===== src/rtl/negedge_serial_tx.sv =====
// Single-wire frame transmitter: start, WIDTH data bits LSB-first, optional even parity, stop.
// Optional parity bit compiled in with `define SERIAL_TX_PARITY_EN.
module negedge_serial_tx #(
  parameter int unsigned WIDTH = 8
) (
  input  logic             clk,
  input  logic             rst,
  input  logic [WIDTH-1:0] din,
  input  logic             din_valid,
  output logic             din_ready,
  output logic             sout,
  output logic             busy,
  output logic             done
);

  localparam int unsigned CW = (WIDTH > 1) ? $clog2(WIDTH) : 1;
  localparam logic [CW-1:0] LAST_BIT = CW'(WIDTH - 1);

  localparam logic [2:0] S_IDLE   = 3'd0;
  localparam logic [2:0] S_START  = 3'd1;
  localparam logic [2:0] S_DATA   = 3'd2;
  localparam logic [2:0] S_STOP   = 3'd3;
`ifdef SERIAL_TX_PARITY_EN
  localparam logic [2:0] S_PARITY = 3'd4;
`endif

  logic [2:0]       state, state_nxt;
  logic [WIDTH-1:0] shreg, shreg_nxt;
  logic [CW-1:0]    cnt, cnt_nxt;
  logic             tx_bit, tx_bit_nxt;
  logic             busy_nxt, done_nxt, ready_nxt;
`ifdef SERIAL_TX_PARITY_EN
  logic             par, par_nxt;
`endif

  // State and registered outputs
  always_ff @(posedge clk) begin
    if (rst) begin
      state     <= S_IDLE;
      shreg     <= '0;
      cnt       <= '0;
      tx_bit    <= 1'b1;
      busy      <= 1'b0;
      done      <= 1'b0;
      din_ready <= 1'b0;
`ifdef SERIAL_TX_PARITY_EN
      par       <= 1'b0;
`endif
    end else begin
      state     <= state_nxt;
      shreg     <= shreg_nxt;
      cnt       <= cnt_nxt;
      tx_bit    <= tx_bit_nxt;
      busy      <= busy_nxt;
      done      <= done_nxt;
      din_ready <= ready_nxt;
`ifdef SERIAL_TX_PARITY_EN
      par       <= par_nxt;
`endif
    end
  end

  // Launch half a cycle ahead of the receiver's rising-edge sample
  always_ff @(negedge clk) begin
    sout <= tx_bit;
  end

  // Next-state and next-output logic
  always_comb begin
    state_nxt  = state;
    shreg_nxt  = shreg;
    cnt_nxt    = cnt;
    tx_bit_nxt = tx_bit;
    busy_nxt   = busy;
    done_nxt   = 1'b0;
    ready_nxt  = 1'b0;
`ifdef SERIAL_TX_PARITY_EN
    par_nxt    = par;
`endif

    case (state)
      S_IDLE: begin
        tx_bit_nxt = 1'b1;
        ready_nxt  = 1'b1;
        busy_nxt   = 1'b0;
        cnt_nxt    = '0;
        if (din_valid && din_ready) begin
          shreg_nxt  = din;
          state_nxt  = S_START;
          tx_bit_nxt = 1'b0;
          busy_nxt   = 1'b1;
          ready_nxt  = 1'b0;
`ifdef SERIAL_TX_PARITY_EN
          par_nxt    = ^din;
`endif
        end
      end

      S_START: begin
        state_nxt  = S_DATA;
        tx_bit_nxt = shreg[0];
        cnt_nxt    = '0;
      end

      S_DATA: begin
        shreg_nxt = shreg >> 1;
        if (cnt == LAST_BIT) begin
          cnt_nxt = '0;
`ifdef SERIAL_TX_PARITY_EN
          state_nxt  = S_PARITY;
          tx_bit_nxt = par;
`else
          state_nxt  = S_STOP;
          tx_bit_nxt = 1'b1;
`endif
        end else begin
          cnt_nxt    = cnt + CW'(1);
          tx_bit_nxt = shreg[1];
        end
      end

`ifdef SERIAL_TX_PARITY_EN
      S_PARITY: begin
        state_nxt  = S_STOP;
        tx_bit_nxt = 1'b1;
      end
`endif

      S_STOP: begin
        state_nxt  = S_IDLE;
        tx_bit_nxt = 1'b1;
        done_nxt   = 1'b1;
        busy_nxt   = 1'b0;
        ready_nxt  = 1'b1;
      end

      default: begin
        state_nxt  = S_IDLE;
        tx_bit_nxt = 1'b1;
        busy_nxt   = 1'b0;
      end
    endcase
  end

endmodule


===== config.mk =====
export PLATFORM = ihp-sg13g2
export DESIGN_NAME = negedge_serial_tx
export DESIGN_NICKNAME = d
export VERILOG_FILES = /design/src/rtl/negedge_serial_tx.sv
export SDC_FILE = /design/constraint.sdc
export NUM_CORES = 1
export LEC_CHECK = 0
export ABC_CLOCK_PERIOD_IN_PS = 1810
export BUFFER_PORTS_ARGS = -buffer_cell sg13g2_buf_1
export CORE_MARGIN = 20
export CORE_UTILIZATION = 40
export CTS_BUF_LIST = sg13g2_buf_16
export DETAILED_ROUTE_END_ITERATION = 6
export GPL_TIMING_DRIVEN = 0
export HOLD_SLACK_MARGIN = 0.15
export SYNTH_ARGS = -nofsm -noshare
export SYNTH_HDL_FRONTEND = slang
export SYNTH_SLANG_ARGS = --single-unit

===== constraint.sdc =====
create_clock -name clk -period 1.81 [get_ports clk]
set_clock_uncertainty 0.15 [all_clocks]
set_input_delay 0.0905 -clock clk [delete_from_list [all_inputs] [get_ports clk]]
set_output_delay 0.0905 -clock clk [all_outputs]
set_load 0.005 [all_outputs]

Word-level counts from Yosys, hierarchy flattened
Cells that the tools add are included.
{ "totals": {"ff_bits": 19, "latch_bits": 0, "ramBits": 0, "mem_bits_ro": 0, "in_bits": 11, "out_inout_bits": 4, "word_cells": 37, "mem_count": 0} }
{ "op_classes": {"add_sub_neg": 1, "multipliers": 0, "div": 0, "magnitude_cmp": 0, "n_eq_ne": 6, "shifts": 0, "mux": 14, "bitwise_logic": 0, "n_reduce_logical": 8} }
{ "op_table": {"columns": ["cell", "count"], "rows": [
  ["$pmux W8 S2", 1],
  ["$mux W3", 3],
  ["$pmux W3 S3", 1],
  ["$mux W8", 1],
  ["$eq A3 B2 Y1 const B", 2],
  ["$pmux W3 S2", 1],
  ["$mux W1", 4],
  ["$ne A2 B2 Y1 const B", 2],
  ["$pmux W1 S2", 2],
  ["$reduce_and A2 Y1", 2],
  ["$reduce_bool A2 Y1", 2],
  ["$reduce_or A2 Y1", 2],
  ["$add A3 B1 Y3 const B", 1],
  ["$eq A3 B1 Y1 const B", 1],
  ["$eq A3 B3 Y1 const B", 1],
  ["$logic_not A3 Y1", 1],
  ["$pmux W1 S3", 1],
  ["$logic_and A1 B1 Y1", 1]
]} }

Longest topological paths before layout
Gate-level depths: netlist of run 1.
{ "logic_depth": {"ltp_word": 3, "depth_mapped": 6, "ltp_nobuf": 4} }

==> impl_metrics.env, run 1 <==
export IMPL_status="complete, no violations"
export IMPL_layout_drive_gt1_share=0.184
export IMPL_grt_pass1_wl_mm=4.36
export IMPL_setup_ws_ps=223
export IMPL_synth_cell_types=24
export IMPL_worstHoldPathCells=2
export IMPL_dp_hpwl_mm=1.99
export IMPL_cts_inserted_buffers=5
export IMPL_cp_top_family="buffers and inverters"
export IMPL_hold_class="register to register"
export IMPL_fin_crit_sh=0.877
export IMPL_core_mm2=0.00395
export IMPL_cap_violations=0
export IMPL_grt_overflow=0
export IMPL_p_leak_uw=0.116
export IMPL_cts_tree="built"
export IMPL_htree_levels=2
export IMPL_pre_cts_slack_ps=432
export IMPL_nets=152
export IMPL_grt_max_degree=9
export IMPL_cpMostUsedCell="nor2_1"
export IMPL_vias=686
export IMPL_max_freq_ghz=0.630
export IMPL_arrival_ps=1450
export IMPL_drc=0
export IMPL_row_count=16
export IMPL_tns_ps=0
export IMPL_timing_slew_headroom=0.881
export IMPL_rsz0062_at_grt="false"
export IMPL_crit_cells=7
export IMPL_start_util=0.436
export IMPL_power_frac_seq=0.469
export IMPL_fp_dieW_um=106
export IMPL_routabilityCongestion=0.494
export IMPL_worstHoldStart="busy"
export IMPL_yosysSeqAreaShare=0.513
export IMPL_clock_latency_ps=130
export IMPL_end_kind="register"
export IMPL_slowest_stage="dlygate4sd3_1"
export IMPL_ios=15
export IMPL_path_clk_slew_ps=20
export IMPL_cp_data_required_time_ps=1670
export IMPL_powerDensity_mw_per_mm2=521
export IMPL_fin_crit_ps=1590
export IMPL_slowest_delay_ps=380
export IMPL_use_metal3=0.0569
export IMPL_antenna_found_initial=0
export IMPL_p_int_uw=1040
export IMPL_viasPerCell=4.87
export IMPL_portBuffers=14
export IMPL_cts_buffer_depth=2
export IMPL_ctsResizeCount=0
export IMPL_root_buffer="buf_16"
export IMPL_hold_viol_final=0
export IMPL_worstSetupStartpoint="state[1]"
export IMPL_synth_area_leaders="dfrbpq_1, mux2_1, nor3_2"
export IMPL_synthCells=89
export IMPL_use_metal2=0.0955
export IMPL_p_comb_frac=0.095
export IMPL_grt_use_metal4=0
export IMPL_synth_seq_cells=18
export IMPL_ys_warnings_count=1
export IMPL_grt_usage=0.0368
export IMPL_area_growth_pct=38.6
export IMPL_synthesis_area_mm2=0.00172
export IMPL_synth_top_cell_area_share=0.513
export IMPL_routedWlPerCell_um=18.9
export IMPL_cp_buffers_inverters=3
export IMPL_drt_first_pass_iters=4
export IMPL_r2r_start="state[1]"
export IMPL_postRouteAntennaNets=0
export IMPL_synth_top_area_cell="dfrbpq_1"
export IMPL_p_clk_frac=0.437
export IMPL_switchingPower_uw=200
export IMPL_final_setup_viol_count=0
export IMPL_switching_share=0.161
export IMPL_path_max_fanout=8
export IMPL_worstRegToRegCells=7
export IMPL_die_h_um=106
export IMPL_critical_path_class="register to register"
export IMPL_grt_pass1_vias=737
export IMPL_crit_chain="buf_8, buf_1, a21oi_2, nor2_1, nor2_1, nor3_2, dlygate4sd3_1"
export IMPL_drt_total_wl_mm=2.66
export IMPL_gr_max_usage_layer="Metal2"
export IMPL_fp_dieArea_mm2=0.0111
export IMPL_cts_num_sinks=18
export IMPL_first_iter_violations=46
export IMPL_n_tap_cell=0
export IMPL_worst_pin_slew_ps=297
export IMPL_ir_worst_vdd_mv=2.06
export IMPL_synth_area_per_cell_um2=19.3
export IMPL_start_kind="register"
export IMPL_antennaDiodeCount=0
export IMPL_drv_fanout=0
export IMPL_report_final_slew_viol_count=0
==> layout make-up <==
type | instances | area, um^2
tie cells | 18 | 131
inverters | 2 | 10.9
clock inverters | 3 | 16.3
clock buffers | 5 | 227
plain buffers | 5 | 123
flip-flops and latches | 18 | 882
fillers | 211 | 1560
repair buffers | 28 | 303
multi-input cells | 62 | 691
==> power by group through the flow <==
stage / clock, uW / combinational, uW / sequential, uW
global placement: 4.12 / 97.4 / 585
floorplan: 4.12 / 78.4 / 583
finish: 542 / 118 / 582
detailed placement: 4.12 / 100 / 586
global route: 566 / 128 / 584
CTS: 549 / 117 / 583
==> metrics by stage <==
step                 util  hold WS, ps  instances  area, um^2  power, uW
global placement    0.493          120        120        1950        686
CTS                 0.604          172        141        2380       1250
global route        0.604          191        141        2380       1280
finish              0.604          167        141        2380       1240
floorplan               -        -3.17        106        1840        666
detailed placement  0.498          121        123        1970        691
==> logic make-up (layout without fill, tap and decap cells) <==
| group | count (synthesis) | in the layout | share of synthesized area |
|---|---|---|---|
| AO/OA/AOI/OAI | 8 | 8 | 0.0464 |
| XOR/XNOR | 3 | 3 | 0.0253 |
| buffers and inverters | 8 | 43 | 0.0812 |
| flip-flops | 18 | 18 | 0.513 |
| multiplexers | 7 | 7 | 0.0738 |
| other | 1 | 18 | 0.00422 |
| AND/OR/NAND/NOR | 44 | 44 | 0.256 |
==> state kept, by name, summed over array words and instances (netlist names) <==
signal	count
cnt	3
shreg	8
tx_bit	1
done	1
sout	1
busy	1
state	2
din_ready	1
==> what timing repair did <==
item	CTS	global route
hold buffers	11	0
setup buffers	0	0
endpoints found under the hold margin	12	0
==> metal layers <==
metal   wire [um]  vias to the layer above
Metal4         15                        0
Metal3       1150                        4
Metal2       1500                      289
Metal5          0                        -
Metal1          -                      393
==> worst min-delay path: stages, from the launching register on <==
cell and delay [ps]:
dfrbpq_1 180, a21oi_1 70, nor2_1 40
==> cell usage after synthesis (all sizes together) <==
cell	count
a22oi	1
dfrbpq	18
and3	1
nand3	1
mux2	7
nand2b	2
nor2b	3
a21oi	4
tiehi	1
inv	3
xor2	2
nor3	11
buf	5
xnor2	1
nor2	22
nand2	3
o21ai	3
or2	1
==> final timing paths <==
kind | slack, ps | end
max | 220 | shreg[2]
max reg2reg | 220 | shreg[2]
min reg2reg | 170 | busy
min | 170 | busy
==> placed cells by master, fill, tap and decap left out <==
master and instances:
xor2_1 2, a21oi_2 1, nand2b_1 1, nor2_1 15
o21ai_1 3, nand2b_2 1, xnor2_1 1, buf_8 3
nor2b_1 3, buf_1 18, inv_1 5, buf_16 6
a21oi_1 3, dlygate4sd3_1 11, nor2_2 7, a22oi_1 1
dfrbpq_1 18, nor3_2 7, or2_2 1, mux2_1 7
nand2_1 3, nand3_1 1, and3_1 1, tiehi 18
nor3_1 4
Power figures use the tool's default switching activity.
==> inputs of run 2 (changes only) <==
--- a/config.mk
+++ b/config.mk
@@ -6,11 +6,11 @@
 export NUM_CORES = 1
 export LEC_CHECK = 0
 export ABC_CLOCK_PERIOD_IN_PS = 1810
-export BUFFER_PORTS_ARGS = -buffer_cell sg13g2_buf_1
 export CORE_MARGIN = 20
 export CORE_UTILIZATION = 40
 export CTS_BUF_LIST = sg13g2_buf_16
 export DETAILED_ROUTE_END_ITERATION = 6
+export DONT_BUFFER_PORTS = 1
 export GPL_TIMING_DRIVEN = 0
 export HOLD_SLACK_MARGIN = 0.15
 export SYNTH_ARGS = -nofsm -noshare
==> run 2 against run 1 <==
  * Sequential power about the same
  * Non-clock buffer count shrank 14
  * Largest cell class unchanged
  * Hold slack improved by 2.4 ps
  * Via count down 7.9%
  * Worst setup slack improved by 3.1 ps
  * Clock-buffer cell count did not move
  * Wire length decreased by 8.4%
  * Global-route usage shrank 0.13 points
  * Critical path depth is the same
  * Combinational power is 8% lower
==> impl_metrics.env, run 2 (same netlist as run 1, synthesis figures left out) <==
export IMPL_status="complete, no violations"
export IMPL_ios=15
export IMPL_cts_tree="built"
export IMPL_cp_data_required_time_ps=1670
export IMPL_hold_viol_final=0
export IMPL_viasPerCell=4.94
export IMPL_powerDensity_mw_per_mm2=541
export IMPL_fp_dieW_um=106
export IMPL_grt_max_degree=9
export IMPL_drv_fanout=0
export IMPL_metal3WireLength_mm=1.09
export IMPL_p_leak_uw=0.121
export IMPL_timing_reg2reg_setup_slack_ps=230
export IMPL_antennaDiodeCount=0
export IMPL_cap_violations=0
export IMPL_cts_inserted_buffers=5
export IMPL_fp_dieArea_mm2=0.0111
export IMPL_timing_slew_headroom=0.883
export IMPL_holdWs_ps=170
export IMPL_post_cts_setup_buffers=0
export IMPL_worstHoldPathCells=2
export IMPL_top_register="shreg"
export IMPL_fin_crit_ps=1580
export IMPL_wl_metal2_mm=1.35
export IMPL_ctsHoldBuffers=11
export IMPL_wl_metal4_um=0
export IMPL_htree_levels=2
export IMPL_end_kind="register"
export IMPL_fin_cells=128
export IMPL_ctsResizeCount=0
export IMPL_routabilityCongestion=0.488
export IMPL_r2r_start="state[1]"
export IMPL_tns_ps=0
export IMPL_report_final_slew_viol_count=0
export IMPL_slowest_delay_ps=380
export IMPL_worstReg2RegEnd="shreg[3]"
export IMPL_critical_path_class="register to register"
export IMPL_layout_drive_gt1_share=0.203
export IMPL_fillers=216
export IMPL_path_max_fanout=8
export IMPL_drt_first_pass_iters=3
export IMPL_die_h_um=106
export IMPL_cts_buffer_depth=2
export IMPL_start_util=0.436
export IMPL_crit_chain="buf_8, buf_1, a21oi_2, nor2_1, nor2_1, nor3_2, dlygate4sd3_1"
export IMPL_first_iter_violations=25
export IMPL_worstHoldStart="busy"
export IMPL_drc=0
export IMPL_rsz0062_at_grt="false"
export IMPL_root_buffer="buf_16"
export IMPL_postRouteAntennaNets=0
export IMPL_vias=632
export IMPL_start_kind="register"
export IMPL_dp_hpwl_mm=1.82
export IMPL_worst_pin_slew_ps=294
export IMPL_grt_usage=0.0355
export IMPL_clock_latency_ps=130
export IMPL_max_freq_ghz=0.631
export IMPL_n_tap_cell=0
export IMPL_fin_crit_sh=0.875
export IMPL_reg_top3="shreg: 8 flops, cnt: 3 flops, state: 2 flops"
export IMPL_grt_overflow=0
export IMPL_cts_num_sinks=18
export IMPL_min_to="busy"
export IMPL_layout_common_cells="dfrbpq_1, tiehi, nor2_1"
export IMPL_final_setup_viol_count=0
export IMPL_routedWlPerCell_um=19.1
export IMPL_arrival_ps=1450
export IMPL_slowest_stage="dlygate4sd3_1"
export IMPL_nets=138
export IMPL_path_clk_slew_ps=20
export IMPL_row_count=16
export IMPL_hold_class="register to register"
export IMPL_area_growth_pct=33.0
export IMPL_ir_worst_vdd_mv=3.54
export IMPL_grt_pass1_vias=693
export IMPL_dp_cells=109
export IMPL_portBuffers=0
export IMPL_grt_pass1_wl_mm=4.08
export IMPL_worstRegToRegCells=7
export IMPL_largest_reg_flops=8
export IMPL_cpMostUsedCell="nor2_1"
export IMPL_antenna_found_initial=0
export IMPL_drt_total_wl_mm=2.44
export IMPL_core_mm2=0.00395
==> run 2: cell count changes in the layout (fill, tap and decap cells not counted) <==
cell | previous run | this run
buf_1 | 18 | 4
inv_1 | 5 | 6
==> run 2: cell type report <==
cell class                 count  area [um^2]  share of cell area
multi-input combinational     62          691               0.302
clock buffer                   5          227              0.0991
clock inverter                 4         21.8             0.00952
sequential                    18          882               0.385
inverter                       2         10.9             0.00476
buffer                         5          123              0.0539
timing repair buffer          14          201              0.0880
tie                           18          131              0.0571
==> run 2: report_power, final <==
| part | internal, uW | switching, uW |
|---|---|---|
| sequential | 572 | 10.3 |
| clock | 408 | 138 |
| combinational | 59.4 | 50.0 |
| total | 1040 | 198 |
==> run 2: how the worst max path moves through the flow <==
stage	startpoint	to	slack (ps)	cells past startpoint
after global placement	tx_bit	sout	490	0
after global routing	state[1]	shreg[3]	90	7
after detailed placement	tx_bit	sout	490	0
after floorplan	tx_bit	sout	490	0
final	state[1]	shreg[3]	230	7
after CTS	state[1]	shreg[3]	210	7
==> run 2: worst max-delay path: cells and delay by family, from the launching register on <==
| family | cells | cell delay [ps] |
|---|---|---|
| buffers and inverters | 3 | 630 |
| AND/OR/NAND/NOR | 3 | 410 |
| flip-flops | 1 | 200 |
| AO/OA/AOI/OAI | 1 | 70 |
==> run 2: per-layer routing <==
metal	track usage	vias to the layer above	part of all wire
Metal1	-	368	-
Metal2	0.0883	264	0.55
Metal3	0.0575	0	0.45
Metal4	0	0	0
Metal5	0	-	0
==> run 2: per-stage QoR <==
| stage | util | cell area [um^2] | power, uW | setup WS, ps |
|---|---|---|---|---|
| detailed placement | 0.472 | 1870 | 681 | 489 |
| finish | 0.580 | 2290 | 1240 | 226 |
| CTS | 0.580 | 2290 | 1250 | 214 |
| global placement | 0.467 | 1840 | 678 | 490 |
| global route | 0.580 | 2290 | 1280 | 89.4 |
| floorplan | - | 1840 | 666 | 491 |
==> inputs of run 3 (changes only) <==
--- a/config.mk
+++ b/config.mk
@@ -6,7 +6,7 @@
 export NUM_CORES = 1
 export LEC_CHECK = 0
 export ABC_CLOCK_PERIOD_IN_PS = 1810
-export CORE_MARGIN = 20
+export CORE_MARGIN = 17
 export CORE_UTILIZATION = 40
 export CTS_BUF_LIST = sg13g2_buf_16
 export DETAILED_ROUTE_END_ITERATION = 6
==> run 3 against run 2 <==
  * Cell count unchanged
  * Critical path type unchanged
  * Critical endpoint unchanged
  * Critical path depth unchanged
  * First-iteration DRC count increased by 36%
  * Largest cell class unchanged
  * Combinational power about the same
  * Largest power group unchanged
  * Maximum frequency about the same
==> impl_metrics.env, run 3 (same netlist as run 1, synthesis figures left out) <==
export IMPL_drc=0
export IMPL_report_final_slew_viol_count=0
export IMPL_end_kind="register"
export IMPL_fin_crit_sh=0.876
export IMPL_power_frac_seq=0.471
export IMPL_drt_total_wl_mm=2.51
export IMPL_grt_overflow=0
export IMPL_cts_buffer_depth=2
export IMPL_worst_pin_slew_ps=279
export IMPL_fp_dieArea_mm2=0.00992
export IMPL_dp_hpwl_mm=1.79
export IMPL_cts_num_sinks=18
export IMPL_p_clk_frac=0.440
export IMPL_cp_top_family="buffers and inverters"
export IMPL_min_to="busy"
export IMPL_post_cts_setup_buffers=0
export IMPL_fillers=209
export IMPL_switching_share=0.160
export IMPL_drv_fanout=0
export IMPL_layout_drive_gt1_share=0.203
export IMPL_antennaDiodeCount=0
export IMPL_hold_class="register to register"
export IMPL_cts_tree="built"
export IMPL_slowest_stage="dlygate4sd3_1"
export IMPL_powerDensity_mw_per_mm2=541
export IMPL_final_setup_viol_count=0
export IMPL_power_uw=1240
export IMPL_status="complete, no violations"
export IMPL_path_max_fanout=8
export IMPL_wl_metal2_mm=1.38
export IMPL_crit_chain="buf_8, buf_1, a21oi_2, nor2_1, nor2_1, nor3_2, dlygate4sd3_1"
export IMPL_grt_max_degree=9
export IMPL_slowest_delay_ps=380
export IMPL_worstRegToRegCells=7
export IMPL_drt_first_pass_iters=4
export IMPL_wl_metal4_um=39
export IMPL_routedWlPerCell_um=19.6
export IMPL_ir_worst_vdd_mv=3.16
export IMPL_p_leak_uw=0.121
export IMPL_critical_path_class="register to register"
export IMPL_grt_pass1_wl_mm=4.00
export IMPL_rsz0062_at_grt="false"
export IMPL_fp_dieW_um=99.6
export IMPL_tns_ps=0
export IMPL_row_count=16
export IMPL_ios=15
export IMPL_cap_violations=0
export IMPL_max_freq_ghz=0.631
export IMPL_cp_buffers_inverters=3
export IMPL_postRouteAntennaNets=0
export IMPL_area_growth_pct=33.0
export IMPL_largest_reg_flops=8
export IMPL_start_kind="register"
export IMPL_fin_cells=128
export IMPL_multi_input_area_um2=691
export IMPL_die_h_um=99.6
export IMPL_grt_pass1_vias=709
export IMPL_portBuffers=0
export IMPL_vias=638
export IMPL_layout_common_cells="dfrbpq_1, tiehi, nor2_1"
export IMPL_dp_cells=109
export IMPL_n_tap_cell=0
export IMPL_root_buffer="buf_16"
export IMPL_reg_top3="shreg: 8 flops, cnt: 3 flops, state: 2 flops"
export IMPL_path_clk_slew_ps=20
export IMPL_p_comb_frac=0.089
export IMPL_switchingPower_uw=197
export IMPL_p_int_uw=1040
export IMPL_viasPerCell=4.98
export IMPL_cp_data_required_time_ps=1670
export IMPL_cts_inserted_buffers=5
export IMPL_ctsHoldBuffers=11
export IMPL_grt_usage=0.0398
export IMPL_htree_levels=2
export IMPL_timing_reg2reg_setup_slack_ps=220
export IMPL_fin_crit_ps=1590
export IMPL_worstHoldStart="busy"
export IMPL_timing_slew_headroom=0.889
export IMPL_top_register="shreg"
export IMPL_arrival_ps=1450
export IMPL_metal3WireLength_mm=1.09
export IMPL_crit_cells=7
export IMPL_nets=138
export IMPL_ff_latch_area_um2=882
export IMPL_hold_viol_final=0
export IMPL_start_util=0.436
export IMPL_r2r_start="state[1]"
export IMPL_worstReg2RegEnd="shreg[3]"
export IMPL_ctsResizeCount=0
export IMPL_core_mm2=0.00395
export IMPL_worstHoldPathCells=2
export IMPL_first_iter_violations=34
export IMPL_antenna_found_initial=0
export IMPL_cpMostUsedCell="nor2_1"
export IMPL_routabilityCongestion=0.462
export IMPL_clock_latency_ps=130
## run 3: cell counts in the layout (fill, tap and decap cells not counted)
No cell type changed its count.
## run 3: worst max-delay path by stage
stage / startpoint / slack (ps) / to
floorplan: tx_bit / 490 / sout
global route: state[1] / 90 / shreg[3]
CTS: state[1] / 210 / shreg[3]
finish: state[1] / 220 / shreg[3]
global placement: tx_bit / 490 / sout
detailed placement: tx_bit / 490 / sout
## run 3: tightest hold or removal path, cell delays in order, from the launching register on
cell	delay (ps)
dfrbpq_1	180
a21oi_1	70
nor2_1	30
## run 3: cell type report
cell class	count	share of cell area
Timing Repair Buffer	14	0.0880
Clock inverter	4	0.00952
Sequential cell	18	0.385
Multi-Input combinational cell	62	0.302
Tie cell	18	0.0571
Buffer	5	0.0539
Clock buffer	5	0.0991
Inverter	2	0.00476
## run 3: power by group through the flow
stage	combinational [uW]	clock, uW	sequential, uW
floorplan	78.4	4.12	583
finish	110	544	583
CTS	109	553	583
global placement	87.7	4.12	586
global route	122	571	585
detailed placement	90.5	4.12	587
## run 3: layer usage
layer	global-route usage	part of all wire
Metal4	0	0.016
Metal5	0	0
Metal2	0.102	0.55
Metal3	0.0620	0.43
## run 3: through the flow
stage                util  setup WS, ps  cell area [um^2]  hold slack (ps)
floorplan               -           491              1840            -3.17
global placement    0.467           490              1840            0.531
detailed placement  0.472           488              1870             1.28
CTS                 0.580           215              2290              172
global route        0.580          92.6              2290              186
finish              0.580           225              2290              169
